The PDK used here is IHP SG13G2 with a modified .lib file: the timing, capacitance and power values were changed, while the .lef, .gds and wire RC files are unchanged. All results below are for the modified .lib, and differ from what the original PDK gives.

`src/rtl/led_arbiter.sv`:
```
// led_arbiter: fixed-priority owner selection for a single RGB LED.
// A new owner's colour stays on the LED for a minimum hold time.
// If it releases early, the last colour is kept frozen until the hold expires.
// Optional feature macro: LED_ARB_PREEMPT_EN. When it is defined, a
// higher-priority request may take the LED from its owner once the hold
// has expired.
module led_arbiter #(
  parameter int TANG_NANO_HZ = 24_000_000,
  parameter int TICK_HZ      = 100,
  parameter int HOLD_TICKS   = 50
) (
  input  logic       sys_clk,
  input  logic       rst,
  input  logic [2:0] req,
  input  logic [2:0] color0,
  input  logic [2:0] color1,
  input  logic [2:0] color2,
  output logic [2:0] gnt,
  output logic [2:0] led,
  output logic       busy
);

  localparam int TICK_DIV = TANG_NANO_HZ / TICK_HZ;
  localparam int PW       = $clog2(TICK_DIV);
  localparam int HW       = $clog2(HOLD_TICKS + 1);
  localparam logic [PW-1:0] PRE_MAX  = PW'(TICK_DIV - 1);
  localparam logic [HW-1:0] HOLD_MAX = HW'(HOLD_TICKS);

  typedef enum logic [1:0] {IDLE, OWNED, LINGER} state_t;

  state_t          state_reg, state_next;
  logic [PW-1:0]   pre_reg;
  logic            tick;
  logic [HW-1:0]   hold_reg, hold_next;
  logic            hold_done;
  logic [2:0]      gnt_reg, gnt_next;
  logic [2:0]      led_reg, led_next;
  logic            busy_reg;
  logic            new_grant;
  logic [2:0]      win;
  logic [2:0]      win_color, own_color;
  logic [2:0]      color_arr [3];
  logic [2:0]      win_term  [3];
  logic [2:0]      own_term  [3];

  assign color_arr[0] = color0;
  assign color_arr[1] = color1;
  assign color_arr[2] = color2;

  // Lowest set request bit, as a one-hot vector (lowest index wins)
  assign win = req & (~req + 3'd1);

  // Gate each colour by the winner and the current owner. Both select
  // vectors are one-hot or zero, so OR-ing the terms forms a mux.
  genvar gi;
  generate
    for (gi = 0; gi < 3; gi++) begin : g_color_sel
      assign win_term[gi] = color_arr[gi] & {3{win[gi]}};
      assign own_term[gi] = color_arr[gi] & {3{gnt_reg[gi]}};
    end
  endgenerate

  assign win_color = win_term[0] | win_term[1] | win_term[2];
  assign own_color = own_term[0] | own_term[1] | own_term[2];

  assign tick      = (pre_reg == PRE_MAX);
  assign hold_done = (hold_reg >= HOLD_MAX);

  // Free-running tick prescaler
  always_ff @(posedge sys_clk or posedge rst) begin
    if (rst)       pre_reg <= '0;
    else if (tick) pre_reg <= '0;
    else           pre_reg <= pre_reg + 1'b1;
  end

  // Hold counter: restarts on each grant, counts ticks, saturates
  always_comb begin
    hold_next = hold_reg;
    if (new_grant)               hold_next = '0;
    else if (tick && !hold_done) hold_next = hold_reg + 1'b1;
  end

  // Next state, next grant and next LED value
  always_comb begin
    state_next = state_reg;
    gnt_next   = gnt_reg;
    led_next   = led_reg;
    new_grant  = 1'b0;
    unique case (state_reg)
      IDLE: begin
        gnt_next = 3'b000;
        led_next = 3'b000;
        if (req != 3'b000) begin
          gnt_next   = win;
          led_next   = win_color;
          new_grant  = 1'b1;
          state_next = OWNED;
        end
      end
      OWNED: begin
        if ((req & gnt_reg) != 3'b000) begin
          led_next = own_color;
`ifdef LED_ARB_PREEMPT_EN
          // Owner still requests: a lower-index request outranks it once the hold is over
          if (hold_done && (win != gnt_reg)) begin
            gnt_next  = win;
            led_next  = win_color;
            new_grant = 1'b1;
          end
`endif
        end else if (hold_done) begin
          if (req != 3'b000) begin
            gnt_next  = win;
            led_next  = win_color;
            new_grant = 1'b1;
          end else begin
            gnt_next   = 3'b000;
            led_next   = 3'b000;
            state_next = IDLE;
          end
        end else begin
          // Early release: drop the grant and keep the last colour
          gnt_next   = 3'b000;
          state_next = LINGER;
        end
      end
      LINGER: begin
        gnt_next = 3'b000;
        if (hold_done) begin
          if (req != 3'b000) begin
            gnt_next   = win;
            led_next   = win_color;
            new_grant  = 1'b1;
            state_next = OWNED;
          end else begin
            led_next   = 3'b000;
            state_next = IDLE;
          end
        end
      end
      default: begin
        gnt_next   = 3'b000;
        led_next   = 3'b000;
        state_next = IDLE;
      end
    endcase
  end

  // State, hold and registered outputs
  always_ff @(posedge sys_clk or posedge rst) begin
    if (rst) begin
      state_reg <= IDLE;
      hold_reg  <= '0;
      gnt_reg   <= 3'b000;
      led_reg   <= 3'b000;
      busy_reg  <= 1'b0;
    end else begin
      state_reg <= state_next;
      hold_reg  <= hold_next;
      gnt_reg   <= gnt_next;
      led_reg   <= led_next;
      busy_reg  <= (state_next != IDLE);
    end
  end

  assign gnt  = gnt_reg;
  assign led  = led_reg;
  assign busy = busy_reg;

endmodule

```
`config.mk`:
```
export PLATFORM = ihp-sg13g2
export DESIGN_NAME = led_arbiter
export DESIGN_NICKNAME = d
export VERILOG_FILES = /design/src/rtl/led_arbiter.sv
export SDC_FILE = /design/constraint.sdc
export NUM_CORES = 1
export LEC_CHECK = 0
export ABC_CLOCK_PERIOD_IN_PS = 1600
export BUFFER_PORTS_ARGS = -buffer_cell sg13g2_buf_2
export CORE_ASPECT_RATIO = 1.2
export CORE_MARGIN = 20
export CORE_UTILIZATION = 45
export DETAILED_ROUTE_END_ITERATION = 10
export LIB_FILES = /design/modified/sg13g2_stdcell_typ_1p20V_25C.lib
export PLACE_DENSITY = 0.62
export SYNTH_ARGS = -nofsm -noshare
export SYNTH_HDL_FRONTEND = slang
export SYNTH_SLANG_ARGS = --single-unit
```
`constraint.sdc`:
```
create_clock -name sys_clk -period 1.6 [get_ports sys_clk]
set_input_delay 0.08 -clock sys_clk [delete_from_list [all_inputs] [get_ports sys_clk]]
set_output_delay 0.08 -clock sys_clk [all_outputs]
set_load 0.01 [all_outputs]
```
`ihp-sg13g2_excerpts/config.mk`:
```
# From ihp-sg13g2/config.mk (excerpt)
# The design's config.mk overrides what is set with ?=.
export DONT_USE_CELLS += \
sg13g2_lgcp_1 \
sg13g2_sighold \
sg13g2_slgcp_1 \
sg13g2_dfrbp_2
export MIN_ROUTING_LAYER    ?= Metal2
export MAX_ROUTING_LAYER    ?= Metal5
```
`ihp-sg13g2_excerpts/tech.lef`:
```
# From ihp-sg13g2/lef/sg13g2_tech.lef (excerpt)
LAYER Metal1
  TYPE ROUTING ;
  DIRECTION HORIZONTAL ;
  PITCH 0.42 ;
  WIDTH 0.16 ;
END Metal1
LAYER Metal2
  TYPE ROUTING ;
  DIRECTION VERTICAL ;
  PITCH 0.48 ;
  WIDTH 0.20 ;
END Metal2
LAYER Metal3
  TYPE ROUTING ;
  DIRECTION HORIZONTAL ;
  PITCH 0.42 ;
  WIDTH 0.20 ;
END Metal3
LAYER Metal4
  TYPE ROUTING ;
  DIRECTION VERTICAL ;
  PITCH 0.48 ;
  WIDTH 0.20 ;
END Metal4
LAYER Metal5
  TYPE ROUTING ;
  DIRECTION HORIZONTAL ;
  PITCH 0.42 ;
  WIDTH 0.20 ;
END Metal5
# From ihp-sg13g2/lef/sg13g2_stdcell.lef (excerpt)
SITE CoreSite
  CLASS CORE ;
  SIZE 0.48 BY 3.78 ;
END CoreSite
```
`ihp-sg13g2_excerpts/setRC.tcl`:
```
# From ihp-sg13g2/setRC.tcl (excerpt)
# kohm/um and pF/um, for estimates until the routed wires are extracted.
set_layer_rc -layer Metal2 -resistance 2.53519E-03 -capacitance 1.69121E-04
set_layer_rc -layer Metal3 -resistance 1.54329E-03 -capacitance 1.82832E-04
set_layer_rc -layer Metal4 -resistance 6.31424E-04 -capacitance 1.66454E-04
set_layer_rc -layer Metal5 -resistance 6.84051E-04 -capacitance 8.57431E-05
set_wire_rc -signal -resistance 2.07259E-03 -capacitance 1.73072E-04
set_wire_rc -clock -resistance 2.48603E-03 -capacitance 1.44812E-04
```
`ihp-sg13g2_excerpts/modified/cells.lib`:
```
/* modified .lib (not the original values) */
/* Excerpt of the modified library that the flow read. Cells: for some kinds of gate, the type with
   the most total area after synthesis. It also covers part of the worst setup path after layout.
   Delay tables are given for some arcs of that path, cut to the rows and columns near its slews and
   loads. Of an arc's conditions, only those that set its delay on the path are kept. The other
   tables are samples, cut to their first index points. Everything else is left out. */
/* /design/modified/sg13g2_stdcell_typ_1p20V_25C.lib (modified) */
library (sg13g2_stdcell_typ_1p20V_25C) {
  delay_model : table_lookup;
  capacitive_load_unit (1,pf);
  leakage_power_unit : "1pW";
  time_unit : "1ns";
  voltage_unit : "1V";
  input_threshold_pct_fall : 50;
  input_threshold_pct_rise : 50;
  nom_voltage : 1.2;
  output_threshold_pct_fall : 50;
  output_threshold_pct_rise : 50;
  slew_lower_threshold_pct_fall : 20;
  slew_lower_threshold_pct_rise : 20;
  slew_upper_threshold_pct_fall : 80;
  slew_upper_threshold_pct_rise : 80;
  power_lut_template (POWER_7x7ds1) {
    variable_1 : input_transition_time;
    variable_2 : total_output_net_capacitance;
  }
  lu_table_template (TIMING_DELAY_7x7ds1) {
    variable_1 : input_net_transition;
    variable_2 : total_output_net_capacitance;
  }
  power_lut_template (passive_POWER_7x1ds1) {
    variable_1 : input_transition_time;
  }
  cell (sg13g2_a22oi_1) {
    area : 10.8486;
    cell_leakage_power : 116.647;
    pin (Y) {
      direction : "output";
      function : "!((A1*A2)+(B1*B2))";
      timing () {
        related_pin : "A1";
        timing_sense : negative_unate;
        timing_type : combinational;
        cell_rise (TIMING_DELAY_7x7ds1) {
          index_1 ("0.0186, 0.0966");
          index_2 ("0.001, 0.0234");
          values ( \
            "0.0454233, 0.155862", \
            "0.0689035, 0.183839" \
          );
        }
      }
    }
    pin (A1) {
      direction : "input";
      capacitance : 0.00325879;
      rise_capacitance : 0.0032346;
      fall_capacitance : 0.00328298;
    }
    pin (A2) {
      direction : "input";
      capacitance : 0.00325047;
      rise_capacitance : 0.00330441;
      fall_capacitance : 0.00319655;
    }
    pin (B1) {
      direction : "input";
      capacitance : 0.00318976;
      rise_capacitance : 0.0033338;
      fall_capacitance : 0.00304573;
    }
    pin (B2) {
      direction : "input";
      capacitance : 0.00316616;
      rise_capacitance : 0.00323273;
      fall_capacitance : 0.0030996;
    }
  }
  cell (sg13g2_and2_1) {
    area : 9.072;
    cell_leakage_power : 121.097;
    pin (X) {
      direction : "output";
      function : "(A*B)";
      timing () {
        related_pin : "A";
        timing_sense : positive_unate;
        timing_type : combinational;
        cell_rise (TIMING_DELAY_7x7ds1) {
          index_1 ("0.0186, 0.0966, 0.174");
          index_2 ("0.001, 0.0234");
          values ( \
            "0.08022, 0.163449", \
            "0.11917, 0.203576", \
            "0.144729, 0.230136" \
          );
        }
      }
    }
    pin (A) {
      direction : "input";
      capacitance : 0.00233916;
      rise_capacitance : 0.00234082;
      fall_capacitance : 0.00233748;
    }
    pin (B) {
      direction : "input";
      capacitance : 0.00233323;
      rise_capacitance : 0.00238234;
      fall_capacitance : 0.00228412;
    }
  }
  cell (sg13g2_buf_1) {
    area : 7.2576;
    pin (X) {
      direction : "output";
      function : "A";
      timing () {
        related_pin : "A";
        timing_sense : positive_unate;
        timing_type : combinational;
        cell_fall (TIMING_DELAY_7x7ds1) {
          index_1 ("0.174, 0.3294");
          index_2 ("0.001, 0.0234");
          values ( \
            "0.1128, 0.174906", \
            "0.142016, 0.20821" \
          );
        }
      }
    }
    pin (A) {
      direction : "input";
      capacitance : 0.00221812;
      rise_capacitance : 0.00224688;
      fall_capacitance : 0.00218937;
    }
  }
  cell (sg13g2_buf_8) {
    area : 23.5872;
    cell_leakage_power : 436.395;
    pin (X) {
      direction : "output";
      function : "A";
    }
    pin (A) {
      direction : "input";
      capacitance : 0.00839446;
      rise_capacitance : 0.00853467;
      fall_capacitance : 0.00825427;
    }
  }
  cell (sg13g2_dfrbpq_1) {
    area : 48.9888;
    cell_leakage_power : 270.573;
    pin (Q) {
      direction : "output";
      function : "IQ";
      timing () {
        related_pin : "CLK";
        timing_sense : non_unate;
        timing_type : rising_edge;
        cell_rise (TIMING_DELAY_7x7ds1) {
          index_1 ("0.0186, 0.0966");
          index_2 ("0.001, 0.0234");
          values ( \
            "0.168817, 0.23928", \
            "0.209394, 0.280478" \
          );
        }
      }
    }
    pin (CLK) {
      direction : "input";
      capacitance : 0.00318513;
      rise_capacitance : 0.00341475;
      fall_capacitance : 0.00291724;
      internal_power () {
        rise_power (passive_POWER_7x1ds1) {
          index_1 ("0.0186, 0.0966");
          values ( \
            "0.00972118, 0.00938124" \
          );
        }
      }
    }
    pin (D) {
      direction : "input";
      capacitance : 0.00163256;
      rise_capacitance : 0.00162096;
      fall_capacitance : 0.00164418;
    }
    pin (RESET_B) {
      direction : "input";
      capacitance : 0.00584966;
      rise_capacitance : 0.00586108;
      fall_capacitance : 0.00584014;
    }
    ff (IQ,IQN) {
      clear : "RESET_B'";
      clocked_on : "CLK";
      next_state : "D";
    }
  }
  cell (sg13g2_inv_1) {
    area : 5.4432;
    cell_leakage_power : 31.5016;
    pin (Y) {
      direction : "output";
      function : "!(A)";
      timing () {
        related_pin : "A";
        timing_sense : negative_unate;
        timing_type : combinational;
        cell_rise (TIMING_DELAY_7x7ds1) {
          index_1 ("0.0186, 0.0966");
          index_2 ("0.001, 0.0234");
          values ( \
            "0.0246776, 0.101876", \
            "0.0478001, 0.152855" \
          );
        }
      }
    }
    pin (A) {
      direction : "input";
      capacitance : 0.00263805;
      rise_capacitance : 0.00268566;
      fall_capacitance : 0.00259045;
    }
  }
  cell (sg13g2_nand2_1) {
    area : 7.2576;
    cell_leakage_power : 51.1847;
    pin (Y) {
      direction : "output";
      function : "!(A*B)";
      internal_power () {
        related_pin : "B";
        rise_power (POWER_7x7ds1) {
          index_1 ("0.0186, 0.0966");
          index_2 ("0.001, 0.0234, 0.039");
          values ( \
            "0.00189897, 0.0020426, 0.00201857", \
            "0.00175046, 0.00191008, 0.00191514" \
          );
        }
      }
    }
    pin (A) {
      direction : "input";
      capacitance : 0.0032611;
      rise_capacitance : 0.00330823;
      fall_capacitance : 0.00321397;
    }
    pin (B) {
      direction : "input";
      capacitance : 0.00336528;
      rise_capacitance : 0.00349851;
      fall_capacitance : 0.00323203;
    }
  }
  cell (sg13g2_nand4_1) {
    area : 10.8864;
    pin (Y) {
      direction : "output";
      function : "!(A*B*C*D)";
      timing () {
        related_pin : "A";
        timing_sense : negative_unate;
        timing_type : combinational;
        cell_fall (TIMING_DELAY_7x7ds1) {
          index_1 ("0.0966, 0.174, 0.3294");
          index_2 ("0.001, 0.0234, 0.039");
          values ( \
            "0.0907793, 0.293756, 0.427787", \
            "0.110856, 0.329992, 0.464866", \
            "0.139591, 0.395478, 0.537063" \
          );
        }
      }
    }
    pin (A) {
      direction : "input";
      capacitance : 0.00324426;
      rise_capacitance : 0.00327979;
      fall_capacitance : 0.00320873;
    }
    pin (B) {
      direction : "input";
      capacitance : 0.00340168;
      rise_capacitance : 0.00351089;
      fall_capacitance : 0.00329247;
    }
    pin (C) {
      direction : "input";
      capacitance : 0.00342285;
      rise_capacitance : 0.00354641;
      fall_capacitance : 0.00329928;
    }
    pin (D) {
      direction : "input";
      capacitance : 0.00338925;
      rise_capacitance : 0.00352704;
      fall_capacitance : 0.00325148;
    }
  }
  cell (sg13g2_nor2_1) {
    area : 7.2576;
    cell_leakage_power : 48.9249;
    pin (Y) {
      direction : "output";
      function : "!(A+B)";
    }
    pin (A) {
      direction : "input";
      capacitance : 0.00361841;
      rise_capacitance : 0.00358449;
      fall_capacitance : 0.00365232;
    }
    pin (B) {
      direction : "input";
      capacitance : 0.00347368;
      rise_capacitance : 0.0035614;
      fall_capacitance : 0.00338595;
    }
  }
  cell (sg13g2_nor3_1) {
    area : 9.072;
    pin (Y) {
      direction : "output";
      function : "!(A+B+C)";
      timing () {
        related_pin : "A";
        timing_sense : negative_unate;
        timing_type : combinational;
        cell_rise (TIMING_DELAY_7x7ds1) {
          index_1 ("0.0186, 0.0966, 0.174");
          index_2 ("0.001, 0.0234, 0.039");
          values ( \
            "0.0621809, 0.223238, 0.333835", \
            "0.0828954, 0.245417, 0.356361", \
            "0.0954755, 0.262993, 0.374111" \
          );
        }
      }
    }
    pin (A) {
      direction : "input";
      capacitance : 0.00358307;
      rise_capacitance : 0.00353445;
      fall_capacitance : 0.00363167;
    }
    pin (B) {
      direction : "input";
      capacitance : 0.00359649;
      rise_capacitance : 0.00358505;
      fall_capacitance : 0.00360794;
    }
    pin (C) {
      direction : "input";
      capacitance : 0.00344952;
      rise_capacitance : 0.00354165;
      fall_capacitance : 0.00335739;
    }
  }
  cell (sg13g2_o21ai_1) {
    area : 9.072;
    cell_leakage_power : 67.1192;
    pin (Y) {
      direction : "output";
      function : "!((A1+A2)*B1)";
      timing () {
        related_pin : "B1";
        timing_sense : negative_unate;
        timing_type : combinational;
        when : "(!A1 * A2)";
        cell_fall (TIMING_DELAY_7x7ds1) {
          index_1 ("0.0186, 0.0966");
          index_2 ("0.001, 0.0234, 0.039");
          values ( \
            "0.0207621, 0.0852863, 0.128986", \
            "0.0348967, 0.112135, 0.156492" \
          );
        }
      }
    }
    pin (A1) {
      direction : "input";
      capacitance : 0.00293325;
      rise_capacitance : 0.00301384;
      fall_capacitance : 0.00285266;
    }
    pin (A2) {
      direction : "input";
      capacitance : 0.00290632;
      rise_capacitance : 0.00306896;
      fall_capacitance : 0.00274368;
    }
    pin (B1) {
      direction : "input";
      capacitance : 0.00279238;
      rise_capacitance : 0.00287067;
      fall_capacitance : 0.00271409;
    }
  }
  cell (sg13g2_or2_1) {
    area : 9.072;
    cell_leakage_power : 79.2775;
    pin (X) {
      direction : "output";
      function : "(A+B)";
      timing () {
        related_pin : "A";
        timing_sense : positive_unate;
        timing_type : combinational;
        cell_rise (TIMING_DELAY_7x7ds1) {
          index_1 ("0.0186, 0.0966, 0.174");
          index_2 ("0.001, 0.0234");
          values ( \
            "0.0462207, 0.10032", \
            "0.0766949, 0.131223", \
            "0.0963475, 0.151588" \
          );
        }
      }
    }
    pin (A) {
      direction : "input";
      capacitance : 0.00237;
      rise_capacitance : 0.00236093;
      fall_capacitance : 0.00237906;
    }
    pin (B) {
      direction : "input";
      capacitance : 0.00220524;
      rise_capacitance : 0.002255;
      fall_capacitance : 0.00215546;
    }
  }
  cell (sg13g2_xor2_1) {
    area : 14.5152;
    cell_leakage_power : 103.498;
    pin (X) {
      direction : "output";
      function : "(A^B)";
      timing () {
        related_pin : "A";
        timing_sense : non_unate;
        timing_type : combinational;
        cell_rise (TIMING_DELAY_7x7ds1) {
          index_1 ("0.0186, 0.0966");
          index_2 ("0.001, 0.0234, 0.039");
          values ( \
            "0.0416956, 0.135374, 0.199533", \
            "0.0620111, 0.158875, 0.223243" \
          );
        }
      }
      internal_power () {
        related_pin : "B";
        rise_power (POWER_7x7ds1) {
          index_1 ("0.0186, 0.0966, 0.174");
          index_2 ("0.001, 0.0234");
          values ( \
            "0.00556616, 0.00523819", \
            "0.0050203, 0.00497681", \
            "0.00489838, 0.00491497" \
          );
        }
      }
    }
    pin (A) {
      direction : "input";
      capacitance : 0.00551546;
      rise_capacitance : 0.0055811;
      fall_capacitance : 0.0054498;
    }
    pin (B) {
      direction : "input";
      capacitance : 0.00493019;
      rise_capacitance : 0.0050081;
      fall_capacitance : 0.00485227;
    }
  }
}
```
(results with the modified .lib)
Yosys cells after proc, flatten, opt, wreduce, memory -nomap -nowiden
Index checks and enable logic that the tools add are counted.
{"block": "word_totals", "reg_bits": 33, "latchBits": 0, "ramBits": 0, "romBits": 0, "in_bits": 14, "out_inout_bits": 7, "wordCells": 56, "n_memories": 0}
{"block": "op_classes", "n_addsub": 3, "n_mul": 0, "div_mod_pow": 0, "magnitude_cmp": 1, "eq_ne": 4, "shifts": 0, "mux": 22, "bitwise": 13, "reduce_logical": 7}
{"cell": "bitwise AND 3 bit", "count": 8}
{"cell": "adder 18 x 1 -> 18 bit, second input constant", "count": 1}
{"cell": "== test 18 bit, second input constant", "count": 1}
{"cell": "two-way mux 18 bit", "count": 1}
{"cell": "two-way mux 3 bit", "count": 6}
{"cell": "case mux 3 bit (3 select lines)", "count": 2}
{"cell": "two-way mux 6 bit", "count": 2}
{"cell": "bitwise OR 3 bit", "count": 4}
{"cell": "two-way mux 2 bit", "count": 5}
{"cell": "adder 6 x 1 -> 6 bit, second input constant", "count": 1}
{"cell": ">= comparator 6 bit, second input constant", "count": 1}
{"cell": "case mux 2 bit (3 select lines)", "count": 1}
{"cell": "nonzero test 3 bit", "count": 2}
{"cell": "two-way mux 1 bit", "count": 4}
{"cell": "nonzero test 2 bit", "count": 2}
{"cell": "adder 3 x 1 -> 3 bit, second input constant", "count": 1}
{"cell": "inverter 3 bit", "count": 1}
{"cell": "case mux 1 bit (3 select lines)", "count": 1}
{"cell": "== test 2 x 1 -> 1 bit, second input constant", "count": 1}
{"cell": "== test 2 bit, second input constant", "count": 1}
{"cell": "zero test 2 bit", "count": 1}
{"cell": "inequality test 2 bit, second input constant", "count": 1}
{"cell": "logical AND 1 bit", "count": 1}
{"cell": "zero test 1 bit", "count": 1}

Longest topological paths before layout
{"block": "logic_depth", "word_depth": 10, "mapped_depth": 7, "ltp_nobuf": 5}

Least setup slack after synthesis
Ideal clock, no wire load.
{"block": "synth_timing", "path_type": "reg-to-reg", "startpoint": "register pre_reg[0]", "endpoint": "register hold_reg[4]", "setup_time_ns": 0.144, "arrival_time_ns": 1.166, "required_ns": 1.456, "setup_slack_ns": 0.291, "stages_incl_launch_ff": 7, "path_buffers": 1, "cell_sequence": "dfrbpq_1 -> nand4_1 -> nor2_2 -> and4_1 -> buf_8 -> and3_1 -> a221oi_1"}
{"block": "synth_via", "elab_chain_cells": 3}
{"item": "start, declared", "line_no": "32", "text": "logic [PW-1:0] pre_reg;"}
{"item": "start signal, assigned", "line_no": "73", "text": "else pre_reg <= pre_reg + 1'b1;"}
{"item": "== test 18 bit", "line_no": "66", "text": "assign tick = (pre_reg == PRE_MAX);"}
{"item": "logical AND 1 bit", "line_no": "80", "text": "else if (tick && !hold_done) hold_next = hold_reg + 1'b1;"}
{"item": "nonzero test 2 bit (no source line)"}
{"item": "end signal, assigned", "line_no": "159", "text": "hold_reg <= hold_next;"}
{"item": "end, declared", "line_no": "34", "text": "logic [HW-1:0] hold_reg, hold_next;"}
Every way passes these cells.
A chain may end at the register's enable or synchronous reset.

Worst setup path in the final report
{"block": "layout_timing", "startpoint": "register pre_reg[0]", "endpoint": "register pre_reg[16]"}
{"block": "layout_via", "elab_chain_cells": 2, "elab_cells_between_ends": 3, "cone_classes": "add/sub (1); eq/ne (1); mux (1)"}
{"item": "adder 18 x 1 -> 18 bit / == test 18 bit (equally long branches)", "line_no": "73, 66"}
{"item": "two-way mux 18 bit (*)", "line_no": "72", "text": "else if (tick) pre_reg <= '0;"}
Mark *: on every way between the ends. The rest lies on a longest branch, timed or not.

The excerpt's cells in the synthesized netlist
{"cell": "dfrbpq_1", "count": 33, "total_area_um2": 1616.6}
{"cell": "nand2_1", "count": 28, "total_area_um2": 203.2}
{"cell": "xor2_1", "count": 9, "total_area_um2": 130.6}
{"cell": "a22oi_1", "count": 12, "total_area_um2": 130.2}
{"cell": "nor2_1", "count": 13, "total_area_um2": 94.3}
{"cell": "o21ai_1", "count": 10, "total_area_um2": 90.7}
{"cell": "nand4_1", "count": 6, "total_area_um2": 65.3}
{"cell": "and2_1", "count": 6, "total_area_um2": 54.4}
{"cell": "nor3_1", "count": 5, "total_area_um2": 45.4}
{"cell": "inv_1", "count": 8, "total_area_um2": 43.5}
{"cell": "or2_1", "count": 3, "total_area_um2": 27.2}
{"cell": "buf_8", "count": 1, "total_area_um2": 23.6}
{"cell": "buf_1", "count": 2, "total_area_um2": 14.5}
{"cell": "other types (14)", "count": 47, "total_area_um2": 529.8}
{"cell": "all cells", "count": 183, "total_area_um2": 3069.5}

Worst setup path after layout, arc by arc
With extracted wires. A load is pins plus wire; the timer also models wire resistance, so a delay can differ from the table's value at that load.
{"block": "layout_launch", "path_type": "reg-to-reg", "launch_clock_arrival_ns": 0.2439}
{"cell": "dfrbpq_1", "arc": "CLK->Q", "edges": "rise->rise", "wire_delay_in_ns": 0.0000, "in_slew_ns": 0.0441, "output_load_pF": 0.0228, "arc_delay_ns": 0.2508, "t_out_ns": 0.4947}
{"cell": "nand4_1", "arc": "A->Y", "edges": "rise->fall", "wire_delay_in_ns": 0.0002, "in_slew_ns": 0.1071, "output_load_pF": 0.0107, "arc_delay_ns": 0.1827, "t_out_ns": 0.6776}
{"cell": "buf_1", "arc": "A->X", "edges": "fall->fall", "wire_delay_in_ns": 0.0001, "in_slew_ns": 0.1752, "output_load_pF": 0.0228, "arc_delay_ns": 0.1735, "t_out_ns": 0.8512}
{"cell": "nor3_1", "arc": "A->Y", "edges": "fall->rise", "wire_delay_in_ns": 0.0001, "in_slew_ns": 0.0854, "output_load_pF": 0.0270, "arc_delay_ns": 0.2675, "t_out_ns": 1.1187}
{"cell": "nand4_1", "arc": "D->Y", "edges": "rise->fall", "wire_delay_in_ns": 0.0004, "in_slew_ns": 0.2928, "output_load_pF": 0.0088, "arc_delay_ns": 0.2347, "t_out_ns": 1.3538}
{"cell": "nand3b_1", "arc": "B->Y", "edges": "fall->rise", "wire_delay_in_ns": 0.0001, "in_slew_ns": 0.1558, "output_load_pF": 0.0037, "arc_delay_ns": 0.0874, "t_out_ns": 1.4413}
{"cell": "o21ai_1", "arc": "B1->Y", "edges": "rise->fall", "wire_delay_in_ns": 0.0000, "in_slew_ns": 0.0648, "output_load_pF": 0.0022, "arc_delay_ns": 0.0331, "t_out_ns": 1.4744}
{"block": "layout_capture", "arrival_time_ns": 1.4744, "required_ns": 1.7254, "setup_slack_ns": 0.2511}

(results with the modified .lib)
==> results by group <==
Outcome
  – Status: complete, no violations

Routing
  – Final ANT Viol Nets: 0
  – Via Count: 1434
  – DRT iter0 DRCs: 76
  – Final WL: 5491 µm
  – DR WL/cell: 24.30 µm
  – DR DRC count: 0
  – DRT Pass-1 Iters: 4
  – Via-to-Cell Ratio: 6.345

Global route
  – First-pass GRT wire length: 8748 µm
  – Initial antenna violation count: 0
  – Largest net degree at the start of global routing: 9
  – Total Routing Usage GR: 5.299%
  – Total global routing overflow: 0
  – Vias in the first global route: 1410

Layout
  – Ant. Diodes: 0
  – Most frequent cells in the layout: dfrbpq_1, nand2_1, buf_2
  – Nets: 235
  – Finished Cell Area: 3520 µm²
  – Max reg flops: 18
  – Share of cells above drive strength 1: 17.26%
  – Final Non-Filler Cells: 226
  – Commonest non-fill, non-tap cell in the layout: dfrbpq_1
  – Filler instances: 374
  – Syn-to-layout area delta: 14.66%

STA
  – Final Hold Viols: 0
  – Fin crit share: 84.31%
  – Clk_skew: 0.002359 ns
  – Peak Freq: 741.3 MHz
  – Final setup vio count: 0
  – Worst slew pin tran: 0.3190 ns
  – RSZ-0062 raised after global routing: false
  – Final worst setup slack: 0.2511 ns
  – Fin crit period: 1.349 ns
  – Fin. max-slew vios: 0
  – Max-fanout violation count: 0
  – Setup TNS: 0 ns
  – Worst slew margin: 87.28%

Setup path
  – CP Data Arrival Time: 1.47 ns
  – Slowest stage delay, CP: 0.27 ns
  – Most common cell on crit path: nand4_1
  – Critical Path RT: 1.73 ns
  – CP Capture Type: register
  – Critical setup path kind: reg2reg
  – R2r endpoint: pre_reg[16]$_DFF_PP0_
  – Slowest-stage cell, CP: nor3_1
  – R2R cell count: 6
  – Startpoint Class: register
  – CP Max Fanout: 5
  – R2r setup slk: 0.25 ns
  – R2r startpoint: pre_reg[0]$_DFF_PP0_
  – Critical path, cell by cell: nand4_1 > buf_1 > nor3_1 > nand4_1 > nand3b_1 > o21ai_1
  – CP top delay family: simple AND/OR/NAND/NOR gates
  – Critical path buffer and inverter count: 1

CTS
  – Clk sinks: 33
  – Reg clk slew, reported paths: 0.05 ns
  – Htree depth: 3
  – Post_cts resized: 0
  – Worst skew pair latency: 0.25 ns
  – Clock Path Buffers: 2
  – TritonCTS buffer count: 9
  – CTS Hold Bufs: 0
  – CTS tree: done
  – Root buf cell: buf_4
  – Post-CTS setup buffer count: 0

Yosys
  – Mapped Area: 3070 µm²
  – Sequential element share of the synthesized area: 52.67%
  – Ys Warns: 1
  – Area fraction of the dominant cell type after synthesis: 52.67%
  – Leading register cell type out of synthesis: dfrbpq_1
  – Unique masters post-synth: 27
  – Synth area leader: dfrbpq_1
  – Net Count, Synth: 197
  – Number of synthesized register bits: 33
  – Post-Syn Area per Cell: 16.78 µm²
  – Post-synthesis instance total: 183
  – Top post-synthesis cells by area: dfrbpq_1, nand2_1, xor2_1

Min path
  – Hold_sp: req[2]
  – Min-Delay Path Depth: 3
  – Worst Hold Class: in2reg
  – Hold EP: gnt[2]$_DFFE_PP0P_

Floorplan
  – Die span in y: 130.5 µm
  – CORE AREA: 6510 µm²
  – Std cell rows: 23
  – Tap Count: 0
  – Starting density of the core: 47.16%
  – DIE AREA: 15060 µm²
  – IO Pins: 21
  – Die Span X: 115.4 µm

Run
  – Max Cap Viol: 0

Pwr
  – Max IR drop VDD: 4037 µV
  – Leakage power: 146.3 nW
  – Overall Power: 2.039 mW
  – PwrDens: 579.4 nW/µm²

Placement
  – Placed Area: 3288 µm²
  – Setup WS pre-CTS: 0.2653 ns
  – Number of port buffers: 20
  – Detailed placer's ending HPWL: 4237 µm
  – Routability cong.: 0.5492
  – DP Cell Count: 210
routing by layer:
layer,global-route usage (%),wire (µm),vias to the layer above
Metal1,-,-,742
Metal5,0,0,-
Metal3,7.474,2179,39
Metal2,14.42,3116,653
Metal4,0.2827,196,0
metrics by stage:
step                hold slack [ns]  utilization [%]
floorplan                    0.1957                -
global placement             0.2705            50.50
detailed placement           0.2864            50.50
CTS                         0.04156            54.07
global route                0.04935            54.07
finish                      0.05572            54.07
logic make-up after synthesis:
family / Yosys count / synth area share (%)
and+or+nand+nor: 90 / 26.01
xor gates and xnor gates: 16 / 7.566
AOI/OAI and AO/OA: 33 / 11.10
DFF: 33 / 52.67
buffers and inverters: 11 / 2.660
cells in the mapped netlist (4+ instances only):
master,n
xnor2_1,7
inv_1,8
dfrbpq_1,33
nand2b_1,5
a21oi_1,6
a22oi_1,12
nand4_1,6
and2_1,6
nor3_1,5
o21ai_1,10
a21o_1,4
nor2b_1,5
nor2_1,13
nand2_1,28
nand3_1,8
xor2_1,9
area by class of cell:
cell class | instances | area [µm²] | area share [%]
Inverter | 8 | 43.55 | 1.237
Multi-Input combinational cell | 139 | 1372 | 38.97
Clock buffer | 16 | 232.2 | 6.598
Timing Repair Buffer | 30 | 255.8 | 7.268
Sequential cell | 33 | 1617 | 45.93
worst min-delay path, cell delays in order:
cell     delay (ns)
buf_2          0.08
nand3_1        0.05
nand2_1        0.05
worst max path at each step:
stage | from | end | slack, ns | cells past startpoint
final | pre_reg[0]$_DFF_PP0_ | pre_reg[16]$_DFF_PP0_ | 0.25 | 6
after global routing | pre_reg[0]$_DFF_PP0_ | pre_reg[16]$_DFF_PP0_ | 0.12 | 6
after CTS | pre_reg[0]$_DFF_PP0_ | pre_reg[17]$_DFF_PP0_ | 0.25 | 6
after detailed placement | pre_reg[0]$_DFF_PP0_ | pre_reg[16]$_DFF_PP0_ | 0.27 | 6
after global placement | pre_reg[1]$_DFF_PP0_ | pre_reg[17]$_DFF_PP0_ | 0.32 | 6
after floorplan | pre_reg[0]$_DFF_PP0_ | hold_reg[4]$_DFFE_PP0P_ | 0.29 | 6
power by group:
group | switching [mW] | internal [mW]
Clock | 0.223 | 0.416
Sequential | 0.0440 | 1.07
Combinational | 0.159 | 0.127
Power figures use the tool's default switching activity.
